The PDK used here is IHP SG13G2 with a modified .lib file: the timing, capacitance and power values were changed, while the .lef, .gds and wire RC files are unchanged. All results below are for the modified .lib, and differ from what the original PDK gives.

### src/rtl/rpxx_xfer_seq.sv
// rpxx_xfer_seq -- RPxx sector transfer sequencer.
//
// Runs one read or write transfer of rpWC 36-bit words against the disk
// address registers. Words are counted within each sector; a completed
// sector pulses rpINCSECT (and rpINCCYL when the sector/track wrap), and the
// transfer ends on word-count exhaustion, abort or end-of-disk (rpAOE).
//
// Optional feature: define RPXX_ZFILL_EN to pad a short final sector with
// wordPAD words so that it is always completed and counted.
//
// Handshake: wordREQ is a registered request that stays high through stalls;
// a word moves on every rising edge where wordREQ and wordACK are both high.
// wordREQ never depends combinationally on wordACK.

module rpxx_xfer_seq #(
    parameter int WPS = 128
) (
    input  logic        clk,
    input  logic        rst,
    input  logic        rpGO,
    input  logic        rpWRITE,
    input  logic        rpABORT,
    input  logic [15:0] rpWC,
    input  logic [5:0]  rpSA,
    input  logic [5:0]  rpTA,
    input  logic [5:0]  rpSECNUM,
    input  logic [5:0]  rpTRKNUM,
    input  logic [9:0]  rpCA,
    input  logic [9:0]  rpCYLNUM,
    input  logic        wordACK,
    output logic        wordREQ,
    output logic        wordPAD,
    output logic        rpINCSECT,
    output logic        rpINCCYL,
    output logic        rpBUSY,
    output logic        rpDONE,
    output logic        rpAOE,
    output logic        rpDIR
);

    typedef enum logic [1:0] {
        S_IDLE = 2'd0,
        S_XFER = 2'd1,
        S_EOS  = 2'd2,
        S_DONE = 2'd3
    } state_t;

    localparam logic [7:0] SWC_LAST = 8'(WPS - 1);

    // Current state; observable hierarchically for debug and checkers.
    state_t      state;
    logic [15:0] wc;
    logic [7:0]  swc;

    logic        hs;
    logic [15:0] wc_dec;
    logic        sect_end;
    logic        wrap;
    logic        cyl_last;

    // Word handshake and the arithmetic/compare terms used by the FSM.
    always_comb begin
        hs       = (state == S_XFER) && wordREQ && wordACK;
        wc_dec   = (wc != 16'd0) ? (wc - 16'd1) : 16'd0;
        sect_end = (swc == SWC_LAST);
        wrap     = (rpSA == rpSECNUM) && (rpTA == rpTRKNUM);
        cyl_last = (rpCA == rpCYLNUM);
    end

    // Transfer FSM with all outputs registered alongside the state.
    always_ff @(posedge clk) begin
        if (rst) begin
            state     <= S_IDLE;
            wc        <= 16'd0;
            swc       <= 8'd0;
            wordREQ   <= 1'b0;
            wordPAD   <= 1'b0;
            rpINCSECT <= 1'b0;
            rpINCCYL  <= 1'b0;
            rpBUSY    <= 1'b0;
            rpDONE    <= 1'b0;
            rpAOE     <= 1'b0;
            rpDIR     <= 1'b0;
        end else begin
            // Single-cycle pulses fall back to 0 unless set below.
            rpINCSECT <= 1'b0;
            rpINCCYL  <= 1'b0;
            rpDONE    <= 1'b0;

            case (state)
                S_IDLE: begin
                    if (rpGO) begin
                        rpAOE <= 1'b0;
                        if (rpWC != 16'd0) begin
                            wc      <= rpWC;
                            rpDIR   <= rpWRITE;
                            swc     <= 8'd0;
                            state   <= S_XFER;
                            wordREQ <= 1'b1;
                            wordPAD <= 1'b0;
                            rpBUSY  <= 1'b1;
                        end else begin
                            // Zero-length transfer completes immediately.
                            state  <= S_DONE;
                            rpDONE <= 1'b1;
                        end
                    end
                end

                S_XFER: begin
                    if (rpABORT) begin
                        // Partial sector is abandoned without any increment.
                        state   <= S_DONE;
                        rpDONE  <= 1'b1;
                        wordREQ <= 1'b0;
                        wordPAD <= 1'b0;
                        rpBUSY  <= 1'b0;
                    end else if (hs) begin
                        wc <= wc_dec;
                        if (sect_end) begin
                            swc       <= 8'd0;
                            state     <= S_EOS;
                            wordREQ   <= 1'b0;
                            wordPAD   <= 1'b0;
                            rpINCSECT <= 1'b1;
                            // On the last cylinder with words left the
                            // transfer overflows instead of stepping cylinder.
                            rpINCCYL  <= wrap && !(cyl_last && (wc_dec != 16'd0));
                        end else begin
                            swc <= swc + 8'd1;
                            if (wc_dec == 16'd0) begin
`ifdef RPXX_ZFILL_EN
                                // Finish the sector with pad words.
                                wordPAD <= 1'b1;
`else
                                // Short final sector: stop without EOS.
                                state   <= S_DONE;
                                rpDONE  <= 1'b1;
                                wordREQ <= 1'b0;
                                wordPAD <= 1'b0;
                                rpBUSY  <= 1'b0;
`endif
                            end
                        end
                    end
                end

                S_EOS: begin
                    if (rpABORT || (wrap && cyl_last && (wc != 16'd0)) || (wc == 16'd0)) begin
                        if (!rpABORT && wrap && cyl_last && (wc != 16'd0)) begin
                            rpAOE <= 1'b1;
                        end
                        state   <= S_DONE;
                        rpDONE  <= 1'b1;
                        wordREQ <= 1'b0;
                        rpBUSY  <= 1'b0;
                    end else begin
                        state   <= S_XFER;
                        wordREQ <= 1'b1;
                    end
                end

                S_DONE: begin
                    state <= S_IDLE;
                end

                default: begin
                    state <= S_IDLE;
                end
            endcase
        end
    end

endmodule

### config.mk
export PLATFORM = ihp-sg13g2
export DESIGN_NAME = rpxx_xfer_seq
export DESIGN_NICKNAME = d
export VERILOG_FILES = /design/src/rtl/rpxx_xfer_seq.sv
export SDC_FILE = /design/constraint.sdc
export NUM_CORES = 1
export LEC_CHECK = 0
export ABC_AREA = 1
export BUFFER_PORTS_ARGS = -buffer_cell sg13g2_buf_1
export CORE_MARGIN = 20
export CORE_UTILIZATION = 58
export DETAILED_ROUTE_END_ITERATION = 6
export GPL_ROUTABILITY_DRIVEN = 0
export GPL_TIMING_DRIVEN = 1
export LIB_FILES = /design/modified/sg13g2_stdcell_typ_1p20V_25C.lib
export PLACE_DENSITY = 0.87
export SLEW_MARGIN = 20
export SYNTH_ARGS = -nofsm -noshare
export SYNTH_HDL_FRONTEND = slang
export SYNTH_SLANG_ARGS = --single-unit
### constraint.sdc
create_clock -name clk -period 6.65 [get_ports clk]
set_input_delay 0 -clock clk [delete_from_list [all_inputs] [get_ports clk]]
set_output_delay 0 -clock clk [all_outputs]
set_load 0.005 [all_outputs]
### ihp-sg13g2_excerpts/config.mk
# Excerpt of ihp-sg13g2/config.mk
# The design's config.mk overrides what is set with ?=.
export DONT_USE_CELLS += \
sg13g2_lgcp_1 \
sg13g2_sighold \
sg13g2_slgcp_1 \
sg13g2_dfrbp_2
export CORE_MARGIN ?= 17.5
export PLACE_DENSITY ?= 0.65
export MIN_ROUTING_LAYER    ?= Metal2
export MAX_ROUTING_LAYER    ?= Metal5
### ihp-sg13g2_excerpts/tech.lef
# Excerpt of ihp-sg13g2/lef/sg13g2_tech.lef
LAYER Metal1
  TYPE ROUTING ;
  DIRECTION HORIZONTAL ;
  PITCH 0.42 ;
  WIDTH 0.16 ;
END Metal1
LAYER Metal2
  TYPE ROUTING ;
  DIRECTION VERTICAL ;
  PITCH 0.48 ;
  WIDTH 0.20 ;
END Metal2
LAYER Metal3
  TYPE ROUTING ;
  DIRECTION HORIZONTAL ;
  PITCH 0.42 ;
  WIDTH 0.20 ;
END Metal3
LAYER Metal4
  TYPE ROUTING ;
  DIRECTION VERTICAL ;
  PITCH 0.48 ;
  WIDTH 0.20 ;
END Metal4
LAYER Metal5
  TYPE ROUTING ;
  DIRECTION HORIZONTAL ;
  PITCH 0.42 ;
  WIDTH 0.20 ;
END Metal5
# Excerpt of ihp-sg13g2/lef/sg13g2_stdcell.lef
SITE CoreSite
  CLASS CORE ;
  SIZE 0.48 BY 3.78 ;
END CoreSite
### ihp-sg13g2_excerpts/setRC.tcl
# Excerpt of ihp-sg13g2/setRC.tcl
# Resistance in kohm and capacitance in pF, per um of wire. Final timing uses extracted values instead.
set_layer_rc -layer Metal2 -resistance 2.53519E-03 -capacitance 1.69121E-04
set_layer_rc -layer Metal3 -resistance 1.54329E-03 -capacitance 1.82832E-04
set_layer_rc -layer Metal4 -resistance 6.31424E-04 -capacitance 1.66454E-04
set_layer_rc -layer Metal5 -resistance 6.84051E-04 -capacitance 8.57431E-05
set_wire_rc -signal -resistance 2.07259E-03 -capacitance 1.73072E-04
set_wire_rc -clock -resistance 2.48603E-03 -capacitance 1.44812E-04
### ihp-sg13g2_excerpts/modified/cells.lib
/* Modified .lib (not the original IHP SG13G2 values) */
/* Excerpt of the modified library that the flow read. Cells: for some kinds of gate, the type with
   the most total area after synthesis. It also covers part of the worst setup path after synthesis.
   Delay tables are given for some arcs of that path, cut to the rows and columns near its slews and
   loads. Of an arc's conditions, only those that set its delay on the path are kept. Further tables
   are examples, with their first few index points only. Everything else is left out. */
/* /design/modified/sg13g2_stdcell_typ_1p20V_25C.lib (modified) */
library (sg13g2_stdcell_typ_1p20V_25C) {
  delay_model : table_lookup;
  capacitive_load_unit (1,pf);
  leakage_power_unit : "1pW";
  time_unit : "1ns";
  voltage_unit : "1V";
  nom_voltage : 1.2;
  power_lut_template (POWER_7x7ds1) {
    variable_1 : input_transition_time;
    variable_2 : total_output_net_capacitance;
  }
  lu_table_template (TIMING_DELAY_7x7ds1) {
    variable_1 : input_net_transition;
    variable_2 : total_output_net_capacitance;
  }
  power_lut_template (passive_POWER_7x1ds1) {
    variable_1 : input_transition_time;
  }
  cell (sg13g2_a21oi_1) {
    area : 9.072;
    cell_leakage_power : 67.5414;
    pin (Y) {
      direction : "output";
      function : "!((A1*A2)+B1)";
      timing () {
        related_pin : "A2";
        timing_sense : negative_unate;
        timing_type : combinational;
        cell_rise (TIMING_DELAY_7x7ds1) {
          index_1 ("0.0186, 0.0966");
          index_2 ("0.001, 0.0234");
          values ( \
            "0.0648357, 0.220012", \
            "0.0980869, 0.259172" \
          );
        }
      }
      internal_power () {
        related_pin : "B1";
        rise_power (POWER_7x7ds1) {
          index_1 ("0.0186, 0.0966");
          index_2 ("0.001, 0.0234");
          values ( \
            "0.00229297, 0.00275047", \
            "0.00223219, 0.00249601" \
          );
        }
      }
    }
    pin (A1) {
      direction : "input";
      capacitance : 0.00244128;
    }
    pin (A2) {
      direction : "input";
      capacitance : 0.00247009;
    }
    pin (B1) {
      direction : "input";
      capacitance : 0.00233141;
    }
  }
  cell (sg13g2_and3_1) {
    area : 12.7008;
    cell_leakage_power : 117.33;
    pin (X) {
      direction : "output";
      function : "(A*B*C)";
      timing () {
        related_pin : "A";
        timing_sense : positive_unate;
        timing_type : combinational;
        cell_rise (TIMING_DELAY_7x7ds1) {
          index_1 ("0.0186, 0.0966, 0.174");
          index_2 ("0.001, 0.0234, 0.039");
          values ( \
            "0.148336, 0.273088, 0.345627", \
            "0.200805, 0.3264, 0.399414", \
            "0.239001, 0.367128, 0.440179" \
          );
        }
      }
    }
    pin (A) {
      direction : "input";
      capacitance : 0.00223143;
    }
    pin (B) {
      direction : "input";
      capacitance : 0.00221268;
    }
    pin (C) {
      direction : "input";
      capacitance : 0.00221978;
    }
  }
  cell (sg13g2_buf_1) {
    area : 7.2576;
    cell_leakage_power : 50.7458;
    pin (X) {
      direction : "output";
      function : "A";
    }
    pin (A) {
      direction : "input";
      capacitance : 0.00208232;
    }
  }
  cell (sg13g2_buf_4) {
    area : 14.5152;
    pin (X) {
      direction : "output";
      function : "A";
      timing () {
        related_pin : "A";
        timing_sense : positive_unate;
        timing_type : combinational;
        cell_fall (TIMING_DELAY_7x7ds1) {
          index_1 ("0.0966, 0.174");
          index_2 ("0.001, 0.0936");
          values ( \
            "0.112825, 0.186512", \
            "0.140713, 0.216758" \
          );
        }
      }
    }
    pin (A) {
      direction : "input";
      capacitance : 0.00340598;
    }
  }
  cell (sg13g2_dfrbpq_1) {
    area : 48.9888;
    cell_leakage_power : 255.258;
    pin (Q) {
      direction : "output";
      function : "IQ";
      timing () {
        related_pin : "CLK";
        timing_sense : non_unate;
        timing_type : rising_edge;
        cell_fall (TIMING_DELAY_7x7ds1) {
          index_1 ("0.0186, 0.0966");
          index_2 ("0.001, 0.0234");
          values ( \
            "0.28697, 0.388959", \
            "0.356923, 0.459147" \
          );
        }
      }
    }
    pin (CLK) {
      direction : "input";
      capacitance : 0.00229883;
      internal_power () {
        rise_power (passive_POWER_7x1ds1) {
          index_1 ("0.0186, 0.0966");
          values ( \
            "0.0122619, 0.0118332" \
          );
        }
      }
    }
    pin (D) {
      direction : "input";
      capacitance : 0.00117828;
    }
    pin (RESET_B) {
      direction : "input";
      capacitance : 0.00422193;
    }
    ff (IQ,IQN) {
      clear : "RESET_B'";
      clocked_on : "CLK";
      next_state : "D";
    }
  }
  cell (sg13g2_inv_1) {
    area : 5.4432;
    cell_leakage_power : 54.1828;
    pin (Y) {
      direction : "output";
      function : "!(A)";
    }
    pin (A) {
      direction : "input";
      capacitance : 0.00278143;
    }
  }
  cell (sg13g2_inv_2) {
    area : 7.2576;
    pin (Y) {
      direction : "output";
      function : "!(A)";
      timing () {
        related_pin : "A";
        timing_sense : negative_unate;
        timing_type : combinational;
        cell_rise (TIMING_DELAY_7x7ds1) {
          index_1 ("0.174, 0.3294");
          index_2 ("0.001, 0.0468");
          values ( \
            "0.0442194, 0.171312", \
            "0.0540075, 0.226933" \
          );
        }
      }
    }
    pin (A) {
      direction : "input";
      capacitance : 0.00550463;
    }
  }
  cell (sg13g2_nand2_1) {
    area : 7.2576;
    cell_leakage_power : 67.4338;
    pin (Y) {
      direction : "output";
      function : "!(A*B)";
      internal_power () {
        related_pin : "B";
        rise_power (POWER_7x7ds1) {
          index_1 ("0.0186, 0.0966");
          index_2 ("0.001, 0.0234");
          values ( \
            "0.00130434, 0.001403", \
            "0.00120234, 0.00131197" \
          );
        }
      }
    }
    pin (A) {
      direction : "input";
      capacitance : 0.0026262;
    }
    pin (B) {
      direction : "input";
      capacitance : 0.00271009;
    }
  }
  cell (sg13g2_nand4_1) {
    area : 10.8864;
    pin (Y) {
      direction : "output";
      function : "!(A*B*C*D)";
      timing () {
        related_pin : "A";
        timing_sense : negative_unate;
        timing_type : combinational;
        cell_fall (TIMING_DELAY_7x7ds1) {
          index_1 ("0.0186, 0.0966, 0.174");
          index_2 ("0.001, 0.0234");
          values ( \
            "0.0725706, 0.299987", \
            "0.10577, 0.342266", \
            "0.129163, 0.384486" \
          );
        }
      }
    }
    pin (A) {
      direction : "input";
      capacitance : 0.00261264;
    }
    pin (B) {
      direction : "input";
      capacitance : 0.00273941;
    }
    pin (C) {
      direction : "input";
      capacitance : 0.00275645;
    }
    pin (D) {
      direction : "input";
      capacitance : 0.0027294;
    }
  }
  cell (sg13g2_nor2_1) {
    area : 7.2576;
    cell_leakage_power : 59.7049;
    pin (Y) {
      direction : "output";
      function : "!(A+B)";
    }
    pin (A) {
      direction : "input";
      capacitance : 0.00279743;
    }
    pin (B) {
      direction : "input";
      capacitance : 0.00268554;
    }
  }
  cell (sg13g2_nor2_2) {
    area : 10.8864;
    pin (Y) {
      direction : "output";
      function : "!(A+B)";
      timing () {
        related_pin : "A";
        timing_sense : negative_unate;
        timing_type : combinational;
        cell_rise (TIMING_DELAY_7x7ds1) {
          index_1 ("0.0186, 0.0966, 0.174");
          index_2 ("0.001, 0.0234");
          values ( \
            "0.0685466, 0.184793", \
            "0.109147, 0.238203", \
            "0.129787, 0.27967" \
          );
        }
      }
    }
    pin (A) {
      direction : "input";
      capacitance : 0.00533905;
    }
    pin (B) {
      direction : "input";
      capacitance : 0.00515597;
    }
  }
  cell (sg13g2_o21ai_1) {
    area : 9.072;
    cell_leakage_power : 106.378;
    pin (Y) {
      direction : "output";
      function : "!((A1+A2)*B1)";
      timing () {
        related_pin : "B1";
        timing_sense : negative_unate;
        timing_type : combinational;
        when : "(!A1 * A2)";
        cell_rise (TIMING_DELAY_7x7ds1) {
          index_1 ("0.0186, 0.0966");
          index_2 ("0.001, 0.0234");
          values ( \
            "0.0380064, 0.150601", \
            "0.0724884, 0.213521" \
          );
        }
      }
    }
    pin (A1) {
      direction : "input";
      capacitance : 0.00276467;
    }
    pin (A2) {
      direction : "input";
      capacitance : 0.00273929;
    }
    pin (B1) {
      direction : "input";
      capacitance : 0.0026319;
    }
  }
  cell (sg13g2_or2_1) {
    area : 9.072;
    cell_leakage_power : 89.6181;
    pin (X) {
      direction : "output";
      function : "(A+B)";
      timing () {
        related_pin : "A";
        timing_sense : positive_unate;
        timing_type : combinational;
        cell_rise (TIMING_DELAY_7x7ds1) {
          index_1 ("0.0186, 0.0966");
          index_2 ("0.001, 0.0234, 0.039");
          values ( \
            "0.0603124, 0.130905, 0.177378", \
            "0.100078, 0.17123, 0.21776" \
          );
        }
      }
    }
    pin (A) {
      direction : "input";
      capacitance : 0.00192563;
    }
    pin (B) {
      direction : "input";
      capacitance : 0.00179175;
    }
  }
  cell (sg13g2_tiehi) {
    area : 7.2576;
    cell_leakage_power : 36.5816;
    pin (L_HI) {
      direction : "output";
      function : "1";
    }
  }
  cell (sg13g2_xnor2_1) {
    area : 14.5152;
    cell_leakage_power : 165.552;
    pin (Y) {
      direction : "output";
      function : "!(A^B)";
      timing () {
        related_pin : "A";
        timing_sense : non_unate;
        timing_type : combinational;
        cell_rise (TIMING_DELAY_7x7ds1) {
          index_1 ("0.0186, 0.0966");
          index_2 ("0.001, 0.0234, 0.039");
          values ( \
            "0.102809, 0.352324, 0.522296", \
            "0.154862, 0.413122, 0.583781" \
          );
        }
      }
    }
    pin (A) {
      direction : "input";
      capacitance : 0.00460987;
    }
    pin (B) {
      direction : "input";
      capacitance : 0.00417241;
    }
  }
}
(results with the modified .lib)
Word-level counts from Yosys, hierarchy flattened
Index checks and enable logic that the tools add are counted.
W data, S select, Z words.
- flip-flop bits (word level): 34
- latch bits: 0
- RAM bits: 0
- memory bits (read-only): 0
- bits of input ports: 66
- output and inout bits: 8
- logic and storage cells: 114
- memories kept: 0
- add/sub/neg operators: 2
- multiply operators: 0
- divide/modulo/power cells: 0
- order comparisons: 0
- eq/ne operators: 17
- shifts and indexed selects: 0
- mux-type cells: 49
- bitwise operators: 3
- reduce and logical (&&, ||, !) cells: 32
- operators by type and width (operator ; count):
    $mux W16 ; 5
    $reduce_bool A16 Y1 ; 3
    $mux W8 ; 5
    $logic_not A16 Y1 ; 2
    $pmux W16 S2 ; 1
    $mux W1 ; 24
    $pmux W8 S2 ; 1
    $sub A16 B1 Y16 const B ; 1
    $reduce_and A5 Y1 ; 3
    $mux W2 ; 7
    $eq A6 B6 Y1 ; 2
    $ne A2 B2 Y1 const B ; 6
    $eq A10 B10 Y1 ; 1
    $logic_and A1 B1 Y1 ; 10
    $pmux W1 S3 ; 3
    $add A8 B1 Y8 const B ; 1
    $eq A8 B7 Y1 const B ; 1
    $pmux W2 S4 ; 1
    $reduce_and A7 Y1 ; 1
    $ne A3 B3 Y1 const B ; 2
    $reduce_and A3 Y1 ; 2
    $reduce_or A5 Y1 ; 1
    $eq A2 B2 Y1 const B ; 2
    $ne A4 B3 Y1 const B ; 1
    11 further kinds ; 17

Logic depth before layout (Yosys ltp)
- word-level depth: 8
- gate-level depth with buffers: 19
- mapped depth without buffers: 19

Worst setup path before layout
No wires, ideal clock.
- path kind: reg-to-reg
- start: register wc[0]
- end: register state[0]
- setup time: 0.238 ns
- data arrival time: 2.546 ns
- required time: 6.412 ns
- setup slack: 3.866 ns
- cell stages (with the launch flop): 19
- path buffers: 1
- period minus slack after synthesis: 2.784 ns
- cell sequence: dfrbpq_1 nor2_2 nand4_1 inv_1 nand4_1 inv_1 nand4_1 inv_2 nand4_1 inv_2 nand3_1 buf_4 o21ai_1 nand2_1 nor2_2 nand2_2 nand3_1 nand3_1 a21oi_1
- longest elaborated chain between the ends: 5
- elaborated cells on any way between the ends: 6
- those cells by class: add/sub: 1; eq/ne: 1; mux: 1; reduce/logical: 3
- RTL lines (element ; RTL line ; RTL):
    start: declaration ; 52 ; logic [15:0] wc;
    start signal: assignment ; 95 ; wc <= rpWC;
    start signal: assignment ; 119 ; wc <= wc_dec;
    $sub A16 B1 Y16 or $reduce_bool A16 Y1 (tied branches) ; 64 ; wc_dec = (wc != 16'd0) ? (wc - 16'd1) : 16'd0;
    $mux W16 * ; 64 ;
    $logic_not A16 Y1 * ; 131 ; if (wc_dec == 16'd0) begin
    $ne A4 B3 Y1 (no line) * ; - ;
    $reduce_and A3 Y1 (no line) * ; - ;
    end signal: assignment ; 73 ; state <= S_IDLE;
    end signal: assignment ; 137 ; state <= S_DONE;
    end signal: assignment ; 153 ; state <= S_DONE;
    end: declaration ; 51 ; state_t state;
Every way passes the cells marked *; elsewhere a longest branch is shown, timed or not.
A chain may end at the register's enable or synchronous reset.

Final worst setup path
Same ends and word-level chain as after synthesis.

Use of the excerpt's cells after synthesis
- instances and area (cell ; count ; area of all instances (um^2)):
    dfrbpq_1 ; 33 ; 1616.6
    nand2_1 ; 82 ; 595.1
    a21oi_1 ; 43 ; 390.1
    o21ai_1 ; 34 ; 308.4
    xnor2_1 ; 20 ; 290.3
    inv_1 ; 48 ; 261.3
    nand4_1 ; 9 ; 98.0
    or2_1 ; 10 ; 90.7
    buf_1 ; 12 ; 87.1
    nor2_1 ; 8 ; 58.1
    and3_1 ; 3 ; 38.1
    nor2_2 ; 3 ; 32.7
    buf_4 ; 1 ; 14.5
    inv_2 ; 2 ; 14.5
    tiehi ; 1 ; 7.3
    types not in the excerpt (12) ; 42 ; 430.0
    total ; 351 ; 4332.7

Cell delays on the worst setup path before layout
No wires, ideal clock.
- path kind: reg-to-reg
- launch clock arrival: 0.0000 ns
- arcs (cell ; pins ; edges ; input transition (ns) ; output load (pF) ; arc delay (ns)):
    dfrbpq_1 ; CLK to Q ; rise to fall ; 0.0000 ; 0.0160 ; 0.3385
    nor2_2 ; A to Y ; fall to rise ; 0.1069 ; 0.0108 ; 0.1695
    nand4_1 ; A to Y ; rise to fall ; 0.1235 ; 0.0105 ; 0.2174
    inv_1 ; A to Y ; fall to rise ; 0.2046 ; 0.0026 ; 0.0648
    nand4_1 ; A to Y ; rise to fall ; 0.0543 ; 0.0105 ; 0.1864
    inv_1 ; A to Y ; fall to rise ; 0.1947 ; 0.0026 ; 0.0638
    nand4_1 ; A to Y ; rise to fall ; 0.0529 ; 0.0106 ; 0.1863
    inv_2 ; A to Y ; fall to rise ; 0.1953 ; 0.0080 ; 0.0658
    nand4_1 ; A to Y ; rise to fall ; 0.0556 ; 0.0106 ; 0.1876
    inv_2 ; A to Y ; fall to rise ; 0.1956 ; 0.0077 ; 0.0652
    nand3_1 ; A to Y ; rise to fall ; 0.0551 ; 0.0134 ; 0.1705
    buf_4 ; A to X ; fall to fall ; 0.1722 ; 0.0253 ; 0.1600
    o21ai_1 ; B1 to Y ; fall to rise ; 0.0448 ; 0.0028 ; 0.0595
    nand2_1 ; B to Y ; rise to fall ; 0.1026 ; 0.0050 ; 0.1016
    nor2_2 ; B to Y ; fall to rise ; 0.0700 ; 0.0079 ; 0.1190
    nand2_2 ; B to Y ; rise to fall ; 0.1029 ; 0.0076 ; 0.0953
    nand3_1 ; A to Y ; fall to rise ; 0.0623 ; 0.0133 ; 0.1013
    nand3_1 ; A to Y ; rise to fall ; 0.1059 ; 0.0024 ; 0.1028
    a21oi_1 ; A2 to Y ; fall to rise ; 0.0768 ; 0.0012 ; 0.0909
- data arrival time: 2.5461 ns
- required time: 6.4117 ns
- setup slack: 3.8656 ns

(results with the modified .lib)
==> impl_metrics.env <==
export IMPL_grt_overflow_total=0
export IMPL_antenna_found_initial=0
export IMPL_hp_class="in2reg"
export IMPL_synthDistinctLibCells=27
export IMPL_yosysSeqAreaShare_pct=37.3
export IMPL_crit_fanout=7
export IMPL_finalSetupViolCount=0
export IMPL_timing_slew_headroom_pct=84.6
export IMPL_multiInputGateArea_um2=2320
export IMPL_ff_latch_area_um2=1620
export IMPL_pwr_density_cell_nw_per_um2=114
export IMPL_cp_arrival_ns=3.44
export IMPL_clock_latency_ns=0.25
export IMPL_core_area_um2=7150
export IMPL_ys_ff_latch=33
export IMPL_die_area_um2=16000
export IMPL_postCtsHoldBufs=1
export IMPL_dp_cells=459
export IMPL_dpl_cell_area_um2=5110
export IMPL_clkSlewWorstSetupHoldPaths_ns=0.05
export IMPL_gr_usage_all_layers_pct=8.48
export IMPL_viasPerCell=5.30
export IMPL_yosys_warnings=1
export IMPL_synth_common_cells="82 x nand2_1, 48 x inv_1, 43 x a21oi_1"
export IMPL_finalSetupTns_ns=0
export IMPL_worst_pin_slew_ns=0.385
export IMPL_cts_buffers=9
export IMPL_die_x_um=126
export IMPL_fillers=366
export IMPL_dp_hpwl_um=8300
export IMPL_avgSynthCellArea_um2=12.3
export IMPL_cts_max_level=3
export IMPL_finalCriticalPeriod_ns=3.42
export IMPL_hold_viol=0
export IMPL_die_h_um=126
export IMPL_cts_sinks=33
export IMPL_syn_area_um2=4330
export IMPL_drv_fanout=0
export IMPL_final_area_um2=5320
export IMPL_startpoint_type="flop"
export IMPL_io_pin_count=74
export IMPL_cts_resized=0
export IMPL_irDropWorstVdd_v=0.00125
export IMPL_finClkSkew_ns=0.00896
export IMPL_path_class="reg2reg"
export IMPL_synthCells=351
export IMPL_area_growth_syn_to_layout_pct=22.8
export IMPL_max_cap_viol_count=0
export IMPL_drtIter0Drc=131
export IMPL_grt_max_degree=9
export IMPL_drtAntennaViolNets=0
export IMPL_synth_ff_type="dfrbpq_1"
export IMPL_cts_setup_buffers=0
export IMPL_nets=537
export IMPL_drc=0
export IMPL_post_route_period_util_pct=51.5
export IMPL_drt_pass1_iterations=4
export IMPL_cts_buffer_depth=2
export IMPL_outcome="completed"
export IMPL_initial_core_util_pct=60.6
export IMPL_vias=2523
export IMPL_synth_top_area_share_pct=37.3
export IMPL_routedWlPerCell_um=20.4
export IMPL_cts_root_buf="buf_4"
export IMPL_routed_wl_um=9690
export IMPL_grt_pass1_wl_um=15200
export IMPL_power_mw=0.607
export IMPL_hold_ws_ns=0.0348
export IMPL_finalMaxSlewViolations=0
export IMPL_port_buffers=72
export IMPL_utilization_pct=74.5
export IMPL_taps=0
export IMPL_place_ws_ns=3.35
export IMPL_critPathCaptureType="flop"
export IMPL_max_freq_mhz=292
export IMPL_grt_pass1_vias=2438
export IMPL_rsz0062_at_grt="false"
export IMPL_synth_most_common_cell="nand2_1"
export IMPL_layoutNonFillerInstCount=476
export IMPL_insertedDiodeCount=0
export IMPL_yosysTopAreaCell="dfrbpq_1"
export IMPL_setup_ws_ns=3.23
export IMPL_layout_drive_gt1_share_pct=4.62
export IMPL_tritoncts="built"
export IMPL_cp_data_required_time_ns=6.67
export IMPL_p_leak_nw=84.2
export IMPL_num_rows=22
export IMPL_ys_top_cells_by_area="dfrbpq_1 37%, nand2_1 14%, a21oi_1 9.0%, o21ai_1 7.1%, xnor2_1 6.7%"
[area by class of cell]
| type | count | share of cell area, % |
|---|---|---|
| clock buffers | 16 | 3.65 |
| repair buffers | 90 | 12.4 |
| flip-flops and latches | 33 | 30.4 |
| inverters | 50 | 5.18 |
| multi-input cells | 253 | 43.7 |
| tie cells | 34 | 4.64 |
[layout by cell type (no fill, tap or decap), types with 2 or more instances in the layout]
master | netlist | layout
buf_2 | 0 | 7
a221oi_1 | 2 | 2
tiehi | 1 | 33
inv_2 | 2 | 2
nand2b_1 | 6 | 6
a21o_1 | 3 | 3
inv_1 | 48 | 48
nand2_1 | 82 | 82
buf_4 | 1 | 9
nor2_2 | 3 | 3
nand3_1 | 18 | 18
nor4_1 | 5 | 5
xor2_1 | 2 | 2
nor2_1 | 8 | 8
o21ai_1 | 34 | 34
dfrbpq_1 | 33 | 33
xnor2_1 | 20 | 20
a21oi_1 | 43 | 43
and3_1 | 3 | 3
nand4_1 | 9 | 9
buf_1 | 12 | 89
or2_1 | 10 | 10
[power by group]
part           total [mW]  internal [mW]  switching [mW]
clock               0.118         0.0707          0.0468
sequential          0.336          0.326         0.00976
combinational       0.153         0.0543          0.0989
[sequential cells by signal, indices dropped and copies added, names as in the netlist]
| signal | count |
|---|---|
| rpAOE | 1 |
| rpBUSY | 1 |
| rpDIR | 1 |
| rpDONE | 1 |
| rpINCCYL | 1 |
| rpINCSECT | 1 |
| state | 2 |
| swc | 8 |
| wc | 16 |
| wordREQ | 1 |
[kinds of logic after synthesis]
kind of cell	synth area share (%)
buffers and inverters	8.71
DFF	37.3
and+or+nand+nor	28.4
other	0.335
AOI/OAI and AO/OA	17.9
xor gates and xnor gates	7.37
[worst max-delay path: stages, from the launching register on]
cell and delay (ns):
dfrbpq_1 0.40, nor2_2 0.20, nand4_1 0.29, inv_1 0.08
nand4_1 0.26, inv_1 0.07, nand4_1 0.22, inv_2 0.07
nand4_1 0.21, inv_2 0.08, nand3_1 0.24, buf_1 0.20
o21ai_1 0.09, nand2_1 0.11, nor2_2 0.16, nand2_2 0.13
nand3_1 0.15, nand3_1 0.14, a21oi_1 0.11
[path summary, 6_finish.rpt]
path | startpoint | end | slack, ns | cells past startpoint
setup / recovery | wc[0] | state[0] | 3.23 | 18
hold / removal | rpWRITE | rpDIR | 0.03 | 3
setup reg to reg | wc[0] | state[0] | 3.23 | 18
hold reg to reg | rpDIR | rpDIR | 0.51 | 2
[per-layer routing]
layer,vias up,track usage [%],wire length (um)
Metal1,1381,-,-
Metal2,1055,24.7,5850
Metal3,83,11.1,3350
Metal4,4,0,476
Metal5,-,0,15
No activity file was read; power rests on OpenSTA's default activity.
